This design was run with a modified .lib file in place of the original IHP SG13G2 PDK's. Gate delays, capacitances and power were changed (see the excerpt below), so these are not the results of the original IHP SG13G2. The PDK's .lef, .gds and wire RC files are unchanged.

**config.mk**
```make
export PLATFORM = ihp-sg13g2
export DESIGN_NAME = keypad_scanner
export DESIGN_NICKNAME = d
export VERILOG_FILES = /design/src/rtl/keypad_scanner.sv
export SDC_FILE = /design/constraint.sdc
export NUM_CORES = 1
export LEC_CHECK = 0
export BUFFER_PORTS_ARGS = -buffer_cell sg13g2_buf_2
export CORE_ASPECT_RATIO = 0.6
export CORE_MARGIN = 20
export CORE_UTILIZATION = 59
export DETAILED_ROUTE_END_ITERATION = 10
export LIB_FILES = /design/modified/sg13g2_stdcell_typ_1p20V_25C.lib
export PLACE_DENSITY = 0.91
export SETUP_SLACK_MARGIN = 0.4
export SLEW_MARGIN = 20
export SYNTH_ARGS = -nofsm -noshare
export SYNTH_HDL_FRONTEND = slang
export SYNTH_SLANG_ARGS = --single-unit
```
**constraint.sdc**
```tcl
create_clock -name clk -period 1.25 [get_ports clk]
set_input_delay 0.125 -clock clk [delete_from_list [all_inputs] [get_ports clk]]
set_output_delay 0.125 -clock clk [all_outputs]
set_load 0.01 [all_outputs]
```
**src/rtl/keypad_scanner.sv**
```systemverilog
// keypad_scanner: column scanner for a 4x4 Pmod KYPD with slot-rate debounce and valid/ready key output.
// Revision 1.0 - initial release.
`default_nettype none

module keypad_scanner #(
  parameter int SCAN_DIV   = 100000,
  parameter int DEBOUNCE_N = 10
) (
  input  logic       clk,
  input  logic       rstn,
  output logic [3:0] o_col,
  input  logic [3:0] i_row,
  output logic [3:0] o_key,
  output logic       o_valid,
  input  logic       i_ready,
  output logic       o_pressed,
  output logic       o_overrun
);

  localparam int SLOT_W = $clog2(SCAN_DIV);
  localparam int DB_W   = $clog2(DEBOUNCE_N + 1);
  localparam logic [SLOT_W-1:0] SLOT_LAST = SLOT_W'(SCAN_DIV - 1);
  localparam logic [DB_W-1:0]   DB_DONE   = DB_W'(DEBOUNCE_N);
  localparam logic [DB_W-1:0]   DB_REL    = DB_W'(DEBOUNCE_N - 1);

  typedef enum logic [1:0] {
    SCAN     = 2'd0,
    DEBOUNCE = 2'd1,
    HELD     = 2'd2,
    RELEASE  = 2'd3
  } state_t;

  state_t            state;
  logic [3:0]        sync1;
  logic [3:0]        rs;
  logic [SLOT_W-1:0] slot;
  logic [DB_W-1:0]   db_cnt;
  logic [1:0]        lat_row;
  logic [1:0]        lat_col;
  logic [1:0]        low_row;
  logic              sample;
  logic              any_low;
  logic              row_low;

  function automatic logic [3:0] key_of(input logic [1:0] r, input logic [1:0] c);
    logic [3:0] k;
    case ({r, c})
      4'h0: k = 4'h1;  4'h1: k = 4'h2;  4'h2: k = 4'h3;  4'h3: k = 4'hA;
      4'h4: k = 4'h4;  4'h5: k = 4'h5;  4'h6: k = 4'h6;  4'h7: k = 4'hB;
      4'h8: k = 4'h7;  4'h9: k = 4'h8;  4'hA: k = 4'h9;  4'hB: k = 4'hC;
      4'hC: k = 4'h0;  4'hD: k = 4'hF;  4'hE: k = 4'hE;  default: k = 4'hD;
    endcase
    return k;
  endfunction

  function automatic logic [1:0] col_index(input logic [3:0] col_n);
    logic [1:0] idx;
    case (col_n)
      4'b1101: idx = 2'd1;
      4'b1011: idx = 2'd2;
      4'b0111: idx = 2'd3;
      default: idx = 2'd0;
    endcase
    return idx;
  endfunction

  assign sample  = (slot == SLOT_LAST);
  assign any_low = ~&rs;
  assign row_low = ~rs[lat_row];

  // Lowest-indexed low row wins when several rows are pressed together.
  always_comb begin
    low_row = 2'd3;
    if (!rs[0])      low_row = 2'd0;
    else if (!rs[1]) low_row = 2'd1;
    else if (!rs[2]) low_row = 2'd2;
  end

  always_ff @(posedge clk) begin
    if (!rstn) begin
      state     <= SCAN;
      sync1     <= 4'b1111;
      rs        <= 4'b1111;
      slot      <= '0;
      db_cnt    <= '0;
      lat_row   <= 2'd0;
      lat_col   <= 2'd0;
      o_col     <= 4'b1110;
      o_key     <= 4'h0;
      o_valid   <= 1'b0;
      o_pressed <= 1'b0;
      o_overrun <= 1'b0;
    end else begin
      sync1     <= i_row;
      rs        <= sync1;
      slot      <= sample ? '0 : slot + 1'b1;
      o_overrun <= 1'b0;
      if (o_valid && i_ready) o_valid <= 1'b0;

      case (state)
        SCAN: begin
          if (sample) begin
            if (any_low) begin
              lat_row <= low_row;
              lat_col <= col_index(o_col);
              db_cnt  <= '0;
              state   <= DEBOUNCE;
            end else begin
              o_col <= {o_col[2:0], o_col[3]};
            end
          end
        end

        DEBOUNCE: begin
          // A load overrides the accept clear above, so a same-cycle accept keeps o_valid high.
          if (db_cnt == DB_DONE) begin
            state     <= HELD;
            o_key     <= key_of(lat_row, lat_col);
            o_valid   <= 1'b1;
            o_pressed <= 1'b1;
            o_overrun <= o_valid && !i_ready;
          end else if (sample) begin
            if (row_low) begin
              db_cnt <= db_cnt + 1'b1;
            end else begin
              state <= SCAN;
              o_col <= {o_col[2:0], o_col[3]};
            end
          end
        end

        HELD: begin
          if (sample && !row_low) begin
            db_cnt <= '0;
            state  <= RELEASE;
          end
        end

        RELEASE: begin
          if (sample) begin
            if (row_low) begin
              state <= HELD;
            end else if (db_cnt == DB_REL) begin
              state     <= SCAN;
              o_col     <= {o_col[2:0], o_col[3]};
              o_pressed <= 1'b0;
            end else begin
              db_cnt <= db_cnt + 1'b1;
            end
          end
        end

        default: state <= SCAN;
      endcase
    end
  end

endmodule

`default_nettype wire
```
**ihp-sg13g2_excerpts/config.mk**
```make
# Some lines of ihp-sg13g2/config.mk
# The design's config.mk overrides what is set with ?=.
export DONT_USE_CELLS += \
sg13g2_lgcp_1 \
sg13g2_sighold \
sg13g2_slgcp_1 \
sg13g2_dfrbp_2
export CORE_MARGIN ?= 17.5
export PLACE_DENSITY ?= 0.65
export MIN_ROUTING_LAYER    ?= Metal2
export MAX_ROUTING_LAYER    ?= Metal5
```
**ihp-sg13g2_excerpts/tech.lef**
```lef
# Some lines of ihp-sg13g2/lef/sg13g2_tech.lef
LAYER Metal2
  TYPE ROUTING ;
  DIRECTION VERTICAL ;
  PITCH 0.48 ;
  WIDTH 0.20 ;
END Metal2
LAYER Metal3
  TYPE ROUTING ;
  DIRECTION HORIZONTAL ;
  PITCH 0.42 ;
  WIDTH 0.20 ;
END Metal3
LAYER Metal4
  TYPE ROUTING ;
  DIRECTION VERTICAL ;
  PITCH 0.48 ;
  WIDTH 0.20 ;
END Metal4
LAYER Metal5
  TYPE ROUTING ;
  DIRECTION HORIZONTAL ;
  PITCH 0.42 ;
  WIDTH 0.20 ;
END Metal5
# Some lines of ihp-sg13g2/lef/sg13g2_stdcell.lef
SITE CoreSite
  CLASS CORE ;
  SIZE 0.48 BY 3.78 ;
END CoreSite
```
**ihp-sg13g2_excerpts/setRC.tcl**
```tcl
# Some lines of ihp-sg13g2/setRC.tcl
# Resistance in kohm and capacitance in pF, per um of wire. Final timing uses extracted values instead.
set_layer_rc -layer Metal2 -resistance 2.53519E-03 -capacitance 1.69121E-04
set_layer_rc -layer Metal3 -resistance 1.54329E-03 -capacitance 1.82832E-04
set_layer_rc -layer Metal4 -resistance 6.31424E-04 -capacitance 1.66454E-04
set_layer_rc -layer Metal5 -resistance 6.84051E-04 -capacitance 8.57431E-05
set_wire_rc -signal -resistance 2.07259E-03 -capacitance 1.73072E-04
set_wire_rc -clock -resistance 2.48603E-03 -capacitance 1.44812E-04
```
**ihp-sg13g2_excerpts/modified/cells.lib**
```liberty
/* Modified .lib (not the original IHP SG13G2 values) */
/* Excerpt of the modified library that the flow read. Cells: for some kinds of gate, the type with
   the most instances after synthesis of the first run. Some cells of the worst setup path after
   synthesis of the first run are included. Some of that path's arcs have their delay table, with
   only the index points near the path's slews and loads. Where several tables fit an arc's edges,
   the slowest sets its delay; tables that set no delay on this path are left out. The other tables
   are samples, cut to their first index points. Everything else is left out. */
/* /design/modified/sg13g2_stdcell_typ_1p20V_25C.lib (modified) */
library (sg13g2_stdcell_typ_1p20V_25C) {
  delay_model : table_lookup;
  capacitive_load_unit (1,pf);
  leakage_power_unit : "1pW";
  time_unit : "1ns";
  voltage_unit : "1V";
  nom_voltage : 1.2;
  power_lut_template (POWER_7x7ds1) {
    variable_1 : input_transition_time;
    variable_2 : total_output_net_capacitance;
  }
  lu_table_template (TIMING_DELAY_7x7ds1) {
    variable_1 : input_net_transition;
    variable_2 : total_output_net_capacitance;
  }
  power_lut_template (passive_POWER_7x1ds1) {
    variable_1 : input_transition_time;
  }
  cell (sg13g2_a21oi_1) {
    area : 9.072;
    cell_leakage_power : 92.7264;
    pin (Y) {
      direction : "output";
      function : "!((A1*A2)+B1)";
      timing () {
        related_pin : "A1";
        timing_sense : negative_unate;
        timing_type : combinational;
        cell_rise (TIMING_DELAY_7x7ds1) {
          index_1 ("0.0186, 0.0966");
          index_2 ("0.001, 0.0234, 0.039");
          values ( \
            "0.0300225, 0.11437, 0.171991", \
            "0.0464946, 0.135144, 0.193036" \
          );
        }
      }
    }
    pin (A1) {
      direction : "input";
      capacitance : 0.00247141;
    }
    pin (A2) {
      direction : "input";
      capacitance : 0.00250058;
    }
    pin (B1) {
      direction : "input";
      capacitance : 0.0023602;
    }
  }
  cell (sg13g2_and2_1) {
    area : 9.072;
    cell_leakage_power : 96.327;
    pin (X) {
      direction : "output";
      function : "(A*B)";
    }
    pin (A) {
      direction : "input";
      capacitance : 0.0020849;
    }
    pin (B) {
      direction : "input";
      capacitance : 0.00207962;
    }
  }
  cell (sg13g2_and4_1) {
    area : 14.5152;
    pin (X) {
      direction : "output";
      function : "(A*B*C*D)";
      timing () {
        related_pin : "B";
        timing_sense : positive_unate;
        timing_type : combinational;
        cell_rise (TIMING_DELAY_7x7ds1) {
          index_1 ("0.0186, 0.0966");
          index_2 ("0.001, 0.0234");
          values ( \
            "0.0842048, 0.139126", \
            "0.10365, 0.15876" \
          );
        }
      }
    }
    pin (A) {
      direction : "input";
      capacitance : 0.00194321;
    }
    pin (B) {
      direction : "input";
      capacitance : 0.00204655;
    }
    pin (C) {
      direction : "input";
      capacitance : 0.00204278;
    }
    pin (D) {
      direction : "input";
      capacitance : 0.0020493;
    }
  }
  cell (sg13g2_buf_1) {
    area : 7.2576;
    cell_leakage_power : 54.0553;
    pin (X) {
      direction : "output";
      function : "A";
      timing () {
        related_pin : "A";
        timing_sense : positive_unate;
        timing_type : combinational;
        cell_rise (TIMING_DELAY_7x7ds1) {
          index_1 ("0.0186, 0.0966, 0.174");
          index_2 ("0.001, 0.0234");
          values ( \
            "0.0328026, 0.0761079", \
            "0.054763, 0.0984905", \
            "0.0685001, 0.112714" \
          );
        }
      }
    }
    pin (A) {
      direction : "input";
      capacitance : 0.00194652;
    }
  }
  cell (sg13g2_dfrbpq_1) {
    area : 48.9888;
    cell_leakage_power : 321.625;
    pin (Q) {
      direction : "output";
      function : "IQ";
      timing () {
        related_pin : "CLK";
        timing_sense : non_unate;
        timing_type : rising_edge;
        cell_rise (TIMING_DELAY_7x7ds1) {
          index_1 ("0.0186, 0.0966");
          index_2 ("0.001, 0.0234, 0.039");
          values ( \
            "0.12036, 0.170598, 0.203951", \
            "0.14929, 0.199971, 0.233413" \
          );
        }
      }
    }
    pin (CLK) {
      direction : "input";
      capacitance : 0.00221574;
      internal_power () {
        rise_power (passive_POWER_7x1ds1) {
          index_1 ("0.0186, 0.0966, 0.174");
          values ( \
            "0.00905838, 0.00874161, 0.00876326" \
          );
        }
      }
    }
    pin (D) {
      direction : "input";
      capacitance : 0.0011357;
    }
    pin (RESET_B) {
      direction : "input";
      capacitance : 0.00406933;
    }
    ff (IQ,IQN) {
      clear : "RESET_B'";
      clocked_on : "CLK";
      next_state : "D";
    }
  }
  cell (sg13g2_inv_1) {
    area : 5.4432;
    cell_leakage_power : 29.6115;
    pin (Y) {
      direction : "output";
      function : "!(A)";
      timing () {
        related_pin : "A";
        timing_sense : negative_unate;
        timing_type : combinational;
        cell_rise (TIMING_DELAY_7x7ds1) {
          index_1 ("0.0186, 0.0966, 0.174");
          index_2 ("0.001, 0.0234");
          values ( \
            "0.0146009, 0.0602768", \
            "0.0282817, 0.0904391", \
            "0.0351161, 0.114331" \
          );
        }
      }
    }
    pin (A) {
      direction : "input";
      capacitance : 0.0029248;
    }
  }
  cell (sg13g2_mux2_1) {
    area : 18.144;
    cell_leakage_power : 152.73;
    pin (X) {
      direction : "output";
      function : "(!S*A0)+(S*A1)";
      timing () {
        related_pin : "S";
        timing_sense : negative_unate;
        timing_type : combinational;
        when : "(A0 * !A1)";
        cell_fall (TIMING_DELAY_7x7ds1) {
          index_1 ("0.0186, 0.0966, 0.174");
          index_2 ("0.001, 0.0234");
          values ( \
            "0.12336, 0.182169", \
            "0.153073, 0.211817", \
            "0.172007, 0.230646" \
          );
        }
      }
    }
    pin (A0) {
      direction : "input";
      capacitance : 0.00269713;
    }
    pin (A1) {
      direction : "input";
      capacitance : 0.00279807;
    }
    pin (S) {
      direction : "input";
      capacitance : 0.0048988;
    }
  }
  cell (sg13g2_nand2_1) {
    area : 7.2576;
    cell_leakage_power : 66.6214;
    pin (Y) {
      direction : "output";
      function : "!(A*B)";
    }
    pin (A) {
      direction : "input";
      capacitance : 0.00227988;
    }
    pin (B) {
      direction : "input";
      capacitance : 0.00235271;
    }
  }
  cell (sg13g2_nand4_1) {
    area : 10.8864;
    pin (Y) {
      direction : "output";
      function : "!(A*B*C*D)";
      timing () {
        related_pin : "D";
        timing_sense : negative_unate;
        timing_type : combinational;
        cell_fall (TIMING_DELAY_7x7ds1) {
          index_1 ("0.0186, 0.0966");
          index_2 ("0.001, 0.0234");
          values ( \
            "0.0655355, 0.206103", \
            "0.0859473, 0.229088" \
          );
        }
      }
    }
    pin (A) {
      direction : "input";
      capacitance : 0.00226811;
    }
    pin (B) {
      direction : "input";
      capacitance : 0.00237817;
    }
    pin (C) {
      direction : "input";
      capacitance : 0.00239297;
    }
    pin (D) {
      direction : "input";
      capacitance : 0.00236948;
    }
  }
  cell (sg13g2_nor2_1) {
    area : 7.2576;
    cell_leakage_power : 71.3142;
    pin (Y) {
      direction : "output";
      function : "!(A+B)";
      internal_power () {
        related_pin : "B";
        rise_power (POWER_7x7ds1) {
          index_1 ("0.0186, 0.0966, 0.174");
          index_2 ("0.001, 0.0234, 0.039");
          values ( \
            "0.00276967, 0.00328771, 0.00329082", \
            "0.00266624, 0.00297364, 0.00301768", \
            "0.0028573, 0.00294622, 0.00296983" \
          );
        }
      }
    }
    pin (A) {
      direction : "input";
      capacitance : 0.00231092;
    }
    pin (B) {
      direction : "input";
      capacitance : 0.00221849;
    }
  }
  cell (sg13g2_nor2_2) {
    area : 10.8864;
    pin (Y) {
      direction : "output";
      function : "!(A+B)";
      timing () {
        related_pin : "B";
        timing_sense : negative_unate;
        timing_type : combinational;
        cell_rise (TIMING_DELAY_7x7ds1) {
          index_1 ("0.0186, 0.0966");
          index_2 ("0.001, 0.0234");
          values ( \
            "0.0205002, 0.0655494", \
            "0.034046, 0.0879397" \
          );
        }
      }
    }
    pin (A) {
      direction : "input";
      capacitance : 0.00441052;
    }
    pin (B) {
      direction : "input";
      capacitance : 0.00425928;
    }
  }
  cell (sg13g2_o21ai_1) {
    area : 9.072;
    cell_leakage_power : 105.111;
    pin (Y) {
      direction : "output";
      function : "!((A1+A2)*B1)";
      timing () {
        related_pin : "A1";
        timing_sense : negative_unate;
        timing_type : combinational;
        cell_rise (TIMING_DELAY_7x7ds1) {
          index_1 ("0.0186, 0.0966");
          index_2 ("0.001, 0.0234, 0.039");
          values ( \
            "0.0641678, 0.214682, 0.317745", \
            "0.0915344, 0.245791, 0.349125" \
          );
        }
      }
    }
    pin (A1) {
      direction : "input";
      capacitance : 0.0030344;
    }
    pin (A2) {
      direction : "input";
      capacitance : 0.00300654;
    }
    pin (B1) {
      direction : "input";
      capacitance : 0.00288867;
    }
  }
  cell (sg13g2_or2_1) {
    area : 9.072;
    cell_leakage_power : 88.4691;
    pin (X) {
      direction : "output";
      function : "(A+B)";
    }
    pin (A) {
      direction : "input";
      capacitance : 0.00185156;
    }
    pin (B) {
      direction : "input";
      capacitance : 0.00172284;
    }
  }
  cell (sg13g2_or4_1) {
    area : 14.5152;
    pin (X) {
      direction : "output";
      function : "(A+B+C+D)";
      timing () {
        related_pin : "B";
        timing_sense : positive_unate;
        timing_type : combinational;
        cell_fall (TIMING_DELAY_7x7ds1) {
          index_1 ("0.0186, 0.0966");
          index_2 ("0.001, 0.0234, 0.039");
          values ( \
            "0.186765, 0.276306, 0.31878", \
            "0.214087, 0.303789, 0.34645" \
          );
        }
      }
    }
    pin (A) {
      direction : "input";
      capacitance : 0.00194089;
    }
    pin (B) {
      direction : "input";
      capacitance : 0.00187286;
    }
    pin (C) {
      direction : "input";
      capacitance : 0.00184829;
    }
    pin (D) {
      direction : "input";
      capacitance : 0.00178672;
    }
  }
  cell (sg13g2_tiehi) {
    area : 7.2576;
    cell_leakage_power : 30.1944;
    pin (L_HI) {
      direction : "output";
      function : "1";
    }
  }
  cell (sg13g2_xor2_1) {
    area : 14.5152;
    cell_leakage_power : 72.0786;
    pin (X) {
      direction : "output";
      function : "(A^B)";
      timing () {
        related_pin : "A";
        timing_sense : non_unate;
        timing_type : combinational;
        cell_rise (TIMING_DELAY_7x7ds1) {
          index_1 ("0.0186, 0.0966, 0.174");
          index_2 ("0.001, 0.0234");
          values ( \
            "0.0651861, 0.21164", \
            "0.096947, 0.248381", \
            "0.116384, 0.279309" \
          );
        }
      }
      internal_power () {
        related_pin : "B";
        rise_power (POWER_7x7ds1) {
          index_1 ("0.0186, 0.0966, 0.174");
          index_2 ("0.001, 0.0234, 0.039");
          values ( \
            "0.00994488, 0.0093589, 0.00905595", \
            "0.0089696, 0.00889191, 0.00869617", \
            "0.00875177, 0.00878141, 0.00863776" \
          );
        }
      }
    }
    pin (A) {
      direction : "input";
      capacitance : 0.0052282;
    }
    pin (B) {
      direction : "input";
      capacitance : 0.00467341;
    }
  }
}
```
The following results are with the modified .lib, not the original.
Word level (Yosys, flattened, before mapping)
Memories as Yosys holds them, arrays and structs flattened. A register that Yosys moved wholly into a read port is not among the register bits.
Index checks and enable logic that the tools add are counted.
{ "op_classes": {"addsub": 2, "order_cmp": 1, "eq_ne": 25, "muxes": 43, "bitwise_logic": 2, "n_reduce_logical": 17} }
{ "ops": {"columns": ["op", "n"], "rows": [
  ["2-to-1 mux 4 bit", 17],
  ["inequality test 2 bit (second input constant)", 13],
  ["2-to-1 mux 2 bit", 11],
  ["AND reduction 9 bit", 2],
  ["adder 17 x 1 -> 17 bit (second input constant)", 1],
  ["== test 17 bit (second input constant)", 1],
  ["== test 4 bit (second input constant)", 4],
  ["case mux 4 bit (4 select lines)", 1],
  ["case mux 4 bit (3 select lines)", 1],
  ["2-to-1 mux 1 bit", 9],
  ["inequality test 3 bit (second input constant)", 3],
  ["case mux 2 bit (4 select lines)", 1],
  ["AND reduction 7 bit", 1],
  ["case mux 2 bit (3 select lines)", 1],
  ["AND reduction 3 bit", 2],
  ["AND reduction 5 bit", 1],
  ["adder 4 x 1 -> 4 bit (second input constant)", 1],
  ["== test 2 bit (second input constant)", 2],
  ["== test 4 x 3 -> 1 bit (second input constant)", 1],
  ["AND reduction 4 bit", 1],
  ["logical AND 1 bit", 3],
  ["less-than comparator 2 x 3 -> 1 bit (second input constant)", 1],
  ["nonzero test 3 bit", 1],
  ["binary-select mux 1 bit (select 2 bit)", 1],
  ["8 further kinds", 10]
]} }
{ "word_totals": {"reg_bits": 42, "rom_bits": 64, "input_bits": 7, "out_inout_bits": 11, "wordCells": 102, "memories": 1} }
{ "memory_table": {"columns": ["memory", "words", "word_bits", "read_ports", "rd_clocked_by_memory_dff", "wr", "line_no", "text"], "rows": [
  ["(name not given)", 16, 4, 1, 1, 0, "47", "case ({r, c})"]
]} }

Longest topological paths before layout
Gate-level depths: netlist of the first run.
{ "logic_depth": {"depth_word": 6, "mapped_depth": 7, "mapped_depth_nobuf": 5} }

Worst setup path before layout of the first run
No wires, ideal clock.
{ "synth_timing": {"path_kind": "register -> register", "startpoint": "register slot[1]", "endpoint": "register db_cnt[2]", "setup_ps": 93, "t_arrival_ps": 772, "t_required_ps": 1157, "slack_ps": 386, "path_stages_with_launch": 6, "n_path_buf": 0, "synth_period_minus_slack_ps": 864, "cell_sequence": "dfrbpq_1 > and4_1 > nand4_1 > or4_1 > nor2_2 > mux2_1"} }
{ "synth_via": {"elab_chain_cells": 4, "word_cells_on_any_way": 7, "cone_classes": "eq/ne (5); reduce/logical (2)"} }
{ "synth_rtl": {"columns": ["element", "line_no", "text"], "rows": [
  ["start: declaration", "36", "logic [SLOT_W-1:0] slot;"],
  ["start signal: assignment", "96", "slot <= sample ? '0 : slot + 1'b1;"],
  ["== test 17 bit *", "67", "assign sample = (slot == SLOT_LAST);"],
  ["logical AND 1 bit", "133", "if (sample && !row_low) begin"],
  ["inequality test 2 bit (no source line)", null, null],
  ["AND reduction 9 bit (no source line) *", null, null],
  ["end signal: assignment", "124", "db_cnt <= db_cnt + 1'b1;"],
  ["end signal: assignment", "148", "db_cnt <= db_cnt + 1'b1;"],
  ["end: declaration", "37", "logic [DB_W-1:0] db_cnt;"]
]} }
Every way passes the cells marked *; elsewhere a longest branch is shown, timed or not.
A chain may end at the register's enable or synchronous reset.

Worst setup path in the final report of the first run
{ "layout_timing": {"startpoint": "register lat_row[0]", "endpoint": "register db_cnt[0]"} }
{ "layout_via": {"elab_chain_cells": 5, "word_cells_on_any_way": 7, "cone_classes": "eq/ne (3); mux (2); reduce/logical (2)"} }
{ "layout_rtl": {"columns": ["element", "line_no", "text"], "rows": [
  ["start: declaration", "38", "logic [1:0] lat_row;"],
  ["start signal: assignment", "104", "lat_row <= low_row;"],
  ["binary-select mux 1 bit (select 2 bit) *", "69", "assign row_low = ~rs[lat_row];"],
  ["2-to-1 mux 1 bit (not written as such) *", "69", null],
  ["logical AND 1 bit", "133", null],
  ["inequality test 2 bit (no source line)", null, null],
  ["AND reduction 9 bit (no source line) *", null, null]
]} }
Every way passes the cells marked *; elsewhere a longest branch is shown, timed or not. The select of a mux whose other input is x is not followed.

The excerpt's cells in the synthesized netlist of the first run
{ "synth_cell_usage": {"columns": ["cell", "n", "total_area_um2"], "rows": [
  ["dfrbpq_1", 46, 2253.5],
  ["nor2_1", 33, 239.5],
  ["nand2_1", 18, 130.6],
  ["xor2_1", 13, 188.7],
  ["a21oi_1", 12, 108.9],
  ["and2_1", 11, 99.8],
  ["mux2_1", 10, 181.4],
  ["nand4_1", 10, 108.9],
  ["buf_1", 10, 72.6],
  ["o21ai_1", 9, 81.6],
  ["and4_1", 7, 101.6],
  ["inv_1", 7, 38.1],
  ["or2_1", 3, 27.2],
  ["or4_1", 1, 14.5],
  ["nor2_2", 1, 10.9],
  ["tiehi", 1, 7.3],
  ["types not in the excerpt (16)", 61, 675.0],
  ["all cells", 253, 4340.0]
]} }

Slew, load and delay along the worst setup path after synthesis of the first run
No wires, ideal clock.
{ "synth_launch": {"path_kind": "register -> register", "launch_clock_arrival_ns": 0.0000} }
{ "synth_arcs": {"columns": ["cell", "arc", "edge_in_out", "in_slew_ns", "output_load_pF", "arc_delay_ns"], "rows": [
  ["dfrbpq_1", "CLK -> Q", "rise -> rise", 0.0000, 0.0116, 0.1372],
  ["and4_1", "B -> X", "rise -> rise", 0.0446, 0.0113, 0.1160],
  ["nand4_1", "D -> Y", "rise -> fall", 0.0467, 0.0058, 0.1033],
  ["or4_1", "B -> X", "fall -> fall", 0.0822, 0.0060, 0.2291],
  ["nor2_2", "B -> Y", "fall -> rise", 0.0533, 0.0121, 0.0508],
  ["mux2_1", "S -> X", "rise -> fall", 0.0492, 0.0011, 0.1354]
]} }
{ "synth_path_end": {"t_arrival_ns": 0.7719, "t_required_ns": 1.1575, "slack_ns": 0.3856} }

The following results are with the modified .lib, not the original.
==> results of run 1 <==
## flip-flops by register name, indices dropped and copies added (netlist names)
register / count
lat_row: 2
o_col: 4
db_cnt: 4
lat_col: 2
state: 2
o_key: 4
o_pressed: 1
sync1: 4
rs: 4
o_overrun: 1
o_valid: 1
slot: 17
## logic make-up after synthesis
| logic type | count (synthesis) |
|---|---|
| buffers and inverters | 20 |
| flip-flops | 46 |
| multiplexers | 11 |
| other | 1 |
| AO/OA/AOI/OAI | 25 |
| XOR/XNOR | 19 |
| AND/OR/NAND/NOR | 131 |
## worst register-to-register path, stage delays in order, from the launching register on
cell and delay [ps]:
dfrbpq_2 160, mux4_1 230, buf_1 50, nand4_1 60
nand4_1 110, buf_2 80, nor2_2 70, mux2_1 160
## cells in the final DEF, fill, tap and decap left out, types with 4 or more instances in the layout
cell / synthesis / layout
nor2_2: 1 / 6
dfrbpq_2: 0 / 7
xnor2_1: 6 / 6
buf_2: 2 / 26
buf_4: 0 / 9
tiehi: 1 / 46
buf_1: 10 / 33
mux2_1: 10 / 10
o21ai_1: 9 / 9
inv_1: 7 / 7
nand3_1: 12 / 12
nor2b_1: 8 / 6
and4_1: 7 / 5
dfrbpq_1: 46 / 39
nand2b_1: 15 / 15
nand2_1: 18 / 17
and2_1: 11 / 11
a21oi_1: 12 / 12
nand4_1: 10 / 10
xor2_1: 13 / 13
nor2_1: 33 / 28
nor4_1: 4 / 4
## Yosys cell counts
| cell | number |
|---|---|
| dfrbpq_1 | 46 |
| nor2_1 | 33 |
| nand2_1 | 18 |
| nand2b_1 | 15 |
| xor2_1 | 13 |
| a21oi_1 | 12 |
| nand3_1 | 12 |
| and2_1 | 11 |
| buf_1 | 10 |
| mux2_1 | 10 |
| nand4_1 | 10 |
| o21ai_1 | 9 |
| nor2b_1 | 8 |
| and4_1 | 7 |
| inv_1 | 7 |
| xnor2_1 | 6 |
| nor4_1 | 4 |
| or2_1 | 3 |
| a21o_1 | 2 |
| and3_1 | 2 |
| buf_2 | 2 |
| nor3_1 | 2 |
| or3_1 | 2 |
| a21oi_2 | 1 |
| a221oi_1 | 1 |
| buf_8 | 1 |
| mux4_1 | 1 |
| nand3b_1 | 1 |
| nor2_2 | 1 |
| or2_2 | 1 |
| or4_1 | 1 |
| tiehi | 1 |
## through the flow
stage,total power [W],hold WS (ps)
after detailed placement,0.001706,193.7
after global routing,0.002305,90.82
after global placement,0.001704,193.0
after CTS,0.002206,95.73
after floorplan,0.001689,190.7
final,0.002223,101.9
## timing repair
action / CTS / global route
setup endpoints to repair: 26 / 25
setup buffers: 17 / 15
resized for setup: 8 / 21
pin swaps: 5 / 14
gates cloned: 0 / 0
## layer usage
metal,GRT usage,part of all wire,up-vias,wire [µm]
Metal5,0,0.0014,-,12
Metal4,0.002957,0.095,5,827
Metal3,0.1114,0.44,139,3836
Metal1,-,-,1054,-
Metal2,0.1611,0.46,957,3989
## path summary, 6_finish.rpt
path | to | slack (ps) | depth (start not counted)
worst max-delay path | db_cnt[0] | 250 | 7
worst min-delay path | sync1[0] | 100 | 2
worst max register to register | db_cnt[0] | 250 | 7
worst min register to register | rs[1] | 200 | 1
## final cells by class
class                      count  area [µm²]
tie                           46       333.8
clock buffer                  11       148.8
timing repair buffer          60       528.0
inverter                       7       38.10
sequential                    46        2266
multi-input combinational    186        1960
fill                         261        1403
## power groups by stage
| stage | combinational [W] | clock [W] | sequential [W] |
|---|---|---|---|
| 2_1_floorplan | 0.0000493 | 0 | 0.00164 |
| 3_3_place_gp | 0.0000630 | 0 | 0.00164 |
| 3_5_place_dp | 0.0000646 | 0 | 0.00164 |
| 4_1_cts | 0.0000708 | 0.000506 | 0.00163 |
| 5_1_grt | 0.000102 | 0.000573 | 0.00163 |
| 6_report | 0.0000917 | 0.000500 | 0.00163 |
==> results.json, run 1 <==
{
  "cpLargestDelayFamily": "multiplexers",
  "core_um2": 6677,
  "nets": 363,
  "synth_xor_area_frac": 0.06355,
  "worstPathBufferInverterCount": 2,
  "relSlewSlack": 0.9300,
  "end_kind": "register",
  "initial_core_util": 0.6500,
  "synth_compound_area_frac": 0.05644,
  "slew_violations": 0,
  "place_area_um2": 4786,
  "n_tap_cell": 0,
  "gp_congestion": 0.4878,
  "first_iter_violations": 190,
  "final.setup.worst_slack_ps": 249.7,
  "status": "completed",
  "grt_usage": 0.06728,
  "crit_path_start_kind": "register",
  "grt_pass1_wl_um": 12000,
  "fin_area_um2": 5274,
  "yosys_warnings": 1,
  "cp_common_cell": "nand4_1",
  "synth_comb_area_leader": "simple AND/OR/NAND/NOR gates",
  "p_int_w": 0.001887,
  "synthCells": 253,
  "critPathSlowestCell": "mux4_1",
  "htreeDepth": 3,
  "grt_max_degree": 9,
  "setup_violations": 0,
  "grt_pass1_vias": 2024,
  "worst-setup-path-type": "register to register",
  "hp-start": "i_row[0]",
  "cpPeakStageDelay_ps": 230,
  "antennaDiodeCount": 0,
  "vias_per_cell": 6.053,
  "hold_violations": 0,
  "die_w_um": 150.7,
  "drv_cap": 0,
  "io_pins": 18,
  "hold_buffers": 0,
  "wire_per_inst_um": 24.34,
  "num_vias": 2155,
  "root_buffer": "buf_4",
  "grt-ovfl-total": 0,
  "ir_worst_vdd_mv": 3.366,
  "combPwrFrac": 0.041,
  "final_core_util": 0.7899,
  "synth_area_leaders": "dfrbpq_1 (52%), nor2_1 (5.5%), xor2_1 (4.3%), mux2_1 (4.2%), nand2b_1 (3.1%)",
  "path_max_fanout": 4,
  "yosys.area_share.simple": 0.2734,
  "grt_setup_unrepaired": "true",
  "ant_nets": 0,
  "avgSynthCellArea_um2": 17.15,
  "synthMuxAreaShare": 0.05059,
  "power_density_nw_per_um2": 421.6,
  "fin_crit_sh": 0.8003,
  "hpwl_um": 5046,
  "r2r_start": "lat_row[0]",
  "area_growth_pct": 21.53,
  "swShare": 0.1512,
  "crit_chain": "mux4_1 > buf_1 > nand4_1 > nand4_1 > buf_2 > nor2_2 > mux2_1",
  "dr.pass1.iters": 4,
  "setup-tns-final_ps": 0,
  "tightestPinTransition_ps": 175.4,
  "cts_tree": "built",
  "synth_area_leader_cell": "dfrbpq_1",
  "p_clk_frac": 0.225,
  "cts.sinks": 46,
  "crit_arrival_ps": 1050,
  "finalWirelength_um": 8665,
  "synth-seq-cells": 46,
  "timing.fmax_ghz": 0.9997,
  "required_ps": 1300,
  "fin_cells": 356,
  "drv_fanout": 0,
  "yosys.area.top_type_share": 0.5192,
  "synth_seq_area_share": 0.5192,
  "place_ws_ps": 259.3,
  "placementRows": 16,
  "drcViolationCount": 0,
  "startpoint": "lat_row[0]",
  "sequentialPowerShare": 0.734,
  "cts_buffers": 9,
  "yosys.cell_types.count": 32,
  "clk_latency_ps": 140,
  "syn_area_um2": 4340,
  "hp-class": "input pin to register",
  "io_buffers": 17,
  "dp_cells": 313,
  "clk_pin_slew_ps": 30,
  "fin_crit_ps": 1000,
  "max-clock-path-buffers": 2,
  "die_h_um": 106.4,
  "fin_skew_ps": 6.164,
  "p_switching_w": 0.0003361,
  "antenna_found_initial": 0,
  "die_area_um2": 16040,
  "cellLeakagePower_nw": 68.85,
  "drive_gt1_frac": 0.1629
}
No activity file was read; power rests on OpenSTA's default activity.
==> run 2: changes to the inputs <==
--- a/config.mk
+++ b/config.mk
@@ -8,10 +8,10 @@
 export BUFFER_PORTS_ARGS = -buffer_cell sg13g2_buf_2
 export CORE_ASPECT_RATIO = 0.6
 export CORE_MARGIN = 20
-export CORE_UTILIZATION = 59
+export CORE_UTILIZATION = 54
 export DETAILED_ROUTE_END_ITERATION = 10
 export LIB_FILES = /design/modified/sg13g2_stdcell_typ_1p20V_25C.lib
-export PLACE_DENSITY = 0.91
+export PLACE_DENSITY = 0.88
 export SETUP_SLACK_MARGIN = 0.4
 export SLEW_MARGIN = 20
 export SYNTH_ARGS = -nofsm -noshare
==> constraint.sdc (replaced) <==
create_clock -name clk -period 0.8 [get_ports clk]
set_input_delay 0.08 -clock clk [delete_from_list [all_inputs] [get_ports clk]]
set_output_delay 0.08 -clock clk [all_outputs]
set_load 0.01 [all_outputs]
The following results are with the modified .lib, not the original.
==> results.json, run 2 (synthesis gave the netlist of run 1 again) <==
{
  "cts_tree": "built",
  "dr.pass1.iters": 5,
  "worst-setup-path-type": "register to register",
  "hpwl_um": 6283,
  "tightestPinTransition_ps": 170.0,
  "grt_pass1_vias": 2459,
  "clk_latency_ps": 150,
  "rr_endpoint": "db_cnt[1]",
  "gp_congestion": 0.4805,
  "fin_area_um2": 6113,
  "status": "finished, violations left",
  "wl_metal4_um": 2090,
  "cellLeakagePower_nw": 76.20,
  "placementRows": 17,
  "vias_per_cell": 6.519,
  "crit_path_start_kind": "register",
  "final_core_util": 0.8257,
  "timing.fmax_ghz": 0.9860,
  "hp-start": "i_row[2]",
  "ant_nets": 0,
  "wire_per_inst_um": 29.45,
  "fin_crit_sh": 1.268,
  "fin_skew_ps": 8.985,
  "required_ps": 840,
  "whs_path_depth": 2,
  "antenna_found_initial": 0,
  "whs_ps": 53.65,
  "die_h_um": 109.4,
  "core_um2": 7403,
  "io_pins": 18,
  "grt_setup_unrepaired": "true",
  "slew_violations": 0,
  "top_layer": "Metal5",
  "ir_worst_vdd_mv": 10.67,
  "reg2regPathDepth": 8,
  "die_w_um": 155.7,
  "grt-ovfl-total": 0,
  "num_vias": 2738,
  "first_iter_violations": 295,
  "cts_buffers": 9,
  "crit_arrival_ps": 1060,
  "drv_fanout": 0,
  "worstPathBufferInverterCount": 3,
  "relSlewSlack": 0.9322,
  "fin_crit_ps": 1014,
  "grt_max_degree": 9,
  "clk_pin_slew_ps": 30,
  "hold_buffers": 0,
  "cts.sinks": 46,
  "place_area_um2": 5244,
  "regMostFlops": "slot",
  "cpLargestDelayFamily": "simple AND/OR/NAND/NOR gates",
  "startpoint": "slot[1]",
  "total_power_w": 0.003639,
  "ff2ff_setup_slack_ps": -210,
  "violations": "setup timing",
  "hold_violations": 0,
  "max-clock-path-buffers": 2,
  "htreeDepth": 3,
  "area_growth_pct": 40.84,
  "setup-tns-final_ps": -3797,
  "finalWirelength_um": 12370,
  "wl_metal2_um": 5399,
  "final_cell_mix": "buf_1 (74), tiehi (46), dfrbpq_1 (38)",
  "crit_chain": "and4_1 > buf_2 > nand4_1 > buf_1 > buf_2 > or2_2 > nor4_1 > o21ai_1",
  "drive_gt1_frac": 0.2548,
  "largest_register_ffs": 17,
  "final_common_cell": "buf_1",
  "final.setup.worst_slack_ps": -214.2,
  "root_buffer": "buf_4",
  "drcViolationCount": 0,
  "grt_usage": 0.08387,
  "grt_pass1_wl_um": 15950,
  "drv_cap": 0,
  "io_buffers": 17,
  "path_max_fanout": 3,
  "initial_core_util": 0.5863,
  "critPathSlowestCell": "nor4_1",
  "wl_metal3_um": 4496,
  "r2r_start": "slot[1]",
  "end_kind": "register",
  "cp_common_cell": "buf_2",
  "nets": 422,
  "die_area_um2": 17040,
  "antennaDiodeCount": 0,
  "n_tap_cell": 0,
  "hp-class": "input pin to register",
  "setup_violations": 30,
  "power_density_nw_per_um2": 595.3,
  "cpPeakStageDelay_ps": 170,
  "hold_end": "sync1[2]"
}
-- run 2: routing by layer --
| metal | track usage | vias to the layer above |
|---|---|---|
| Metal1 | - | 1178 |
| Metal2 | 0.2053 | 1181 |
| Metal3 | 0.1202 | 321 |
| Metal4 | 0.01813 | 58 |
| Metal5 | 0.003354 | - |
-- run 2: area by class of cell --
cell class                 instances  area (µm²)
clock buffer                      16       185.1
fill                             241        1290
inverter                           7       38.10
multi-input combinational        186        2081
sequential                        46        2268
tie                               46       333.8
timing repair buffer             119        1207
-- run 2: what timing repair did --
item                       in CTS  in global routing
setup buffers                  22                 14
gates resized for setup        41                 31
pin swaps                      15                 14
setup endpoints to repair      48                 49
-- run 2: worst max-delay path by stage --
stage | depth (start not counted) | slack [ps] | endpoint
after floorplan | 5 | -40 | db_cnt[2]
after global placement | 5 | -60 | db_cnt[0]
after detailed placement | 5 | -140 | db_cnt[2]
after CTS | 5 | -120 | db_cnt[0]
after global routing | 8 | -210 | db_cnt[1]
final | 8 | -210 | db_cnt[1]
-- run 2: stage by stage --
stage	std cells	setup slack [ps]
after floorplan	298	-42.98
after global placement	368	-58.82
after detailed placement	368	-136.1
after CTS	406	-115.8
after global routing	420	-211.3
final	420	-214.2
-- run 2: power breakdown --
| part | internal (W) | switching (W) | total, W |
|---|---|---|---|
| registers | 0.00253 | 0.00000864 | 0.00254 |
| logic | 0.0000742 | 0.000111 | 0.000186 |
| clock network | 0.000406 | 0.000504 | 0.000909 |
| total | 0.00301 | 0.000624 | 0.00364 |
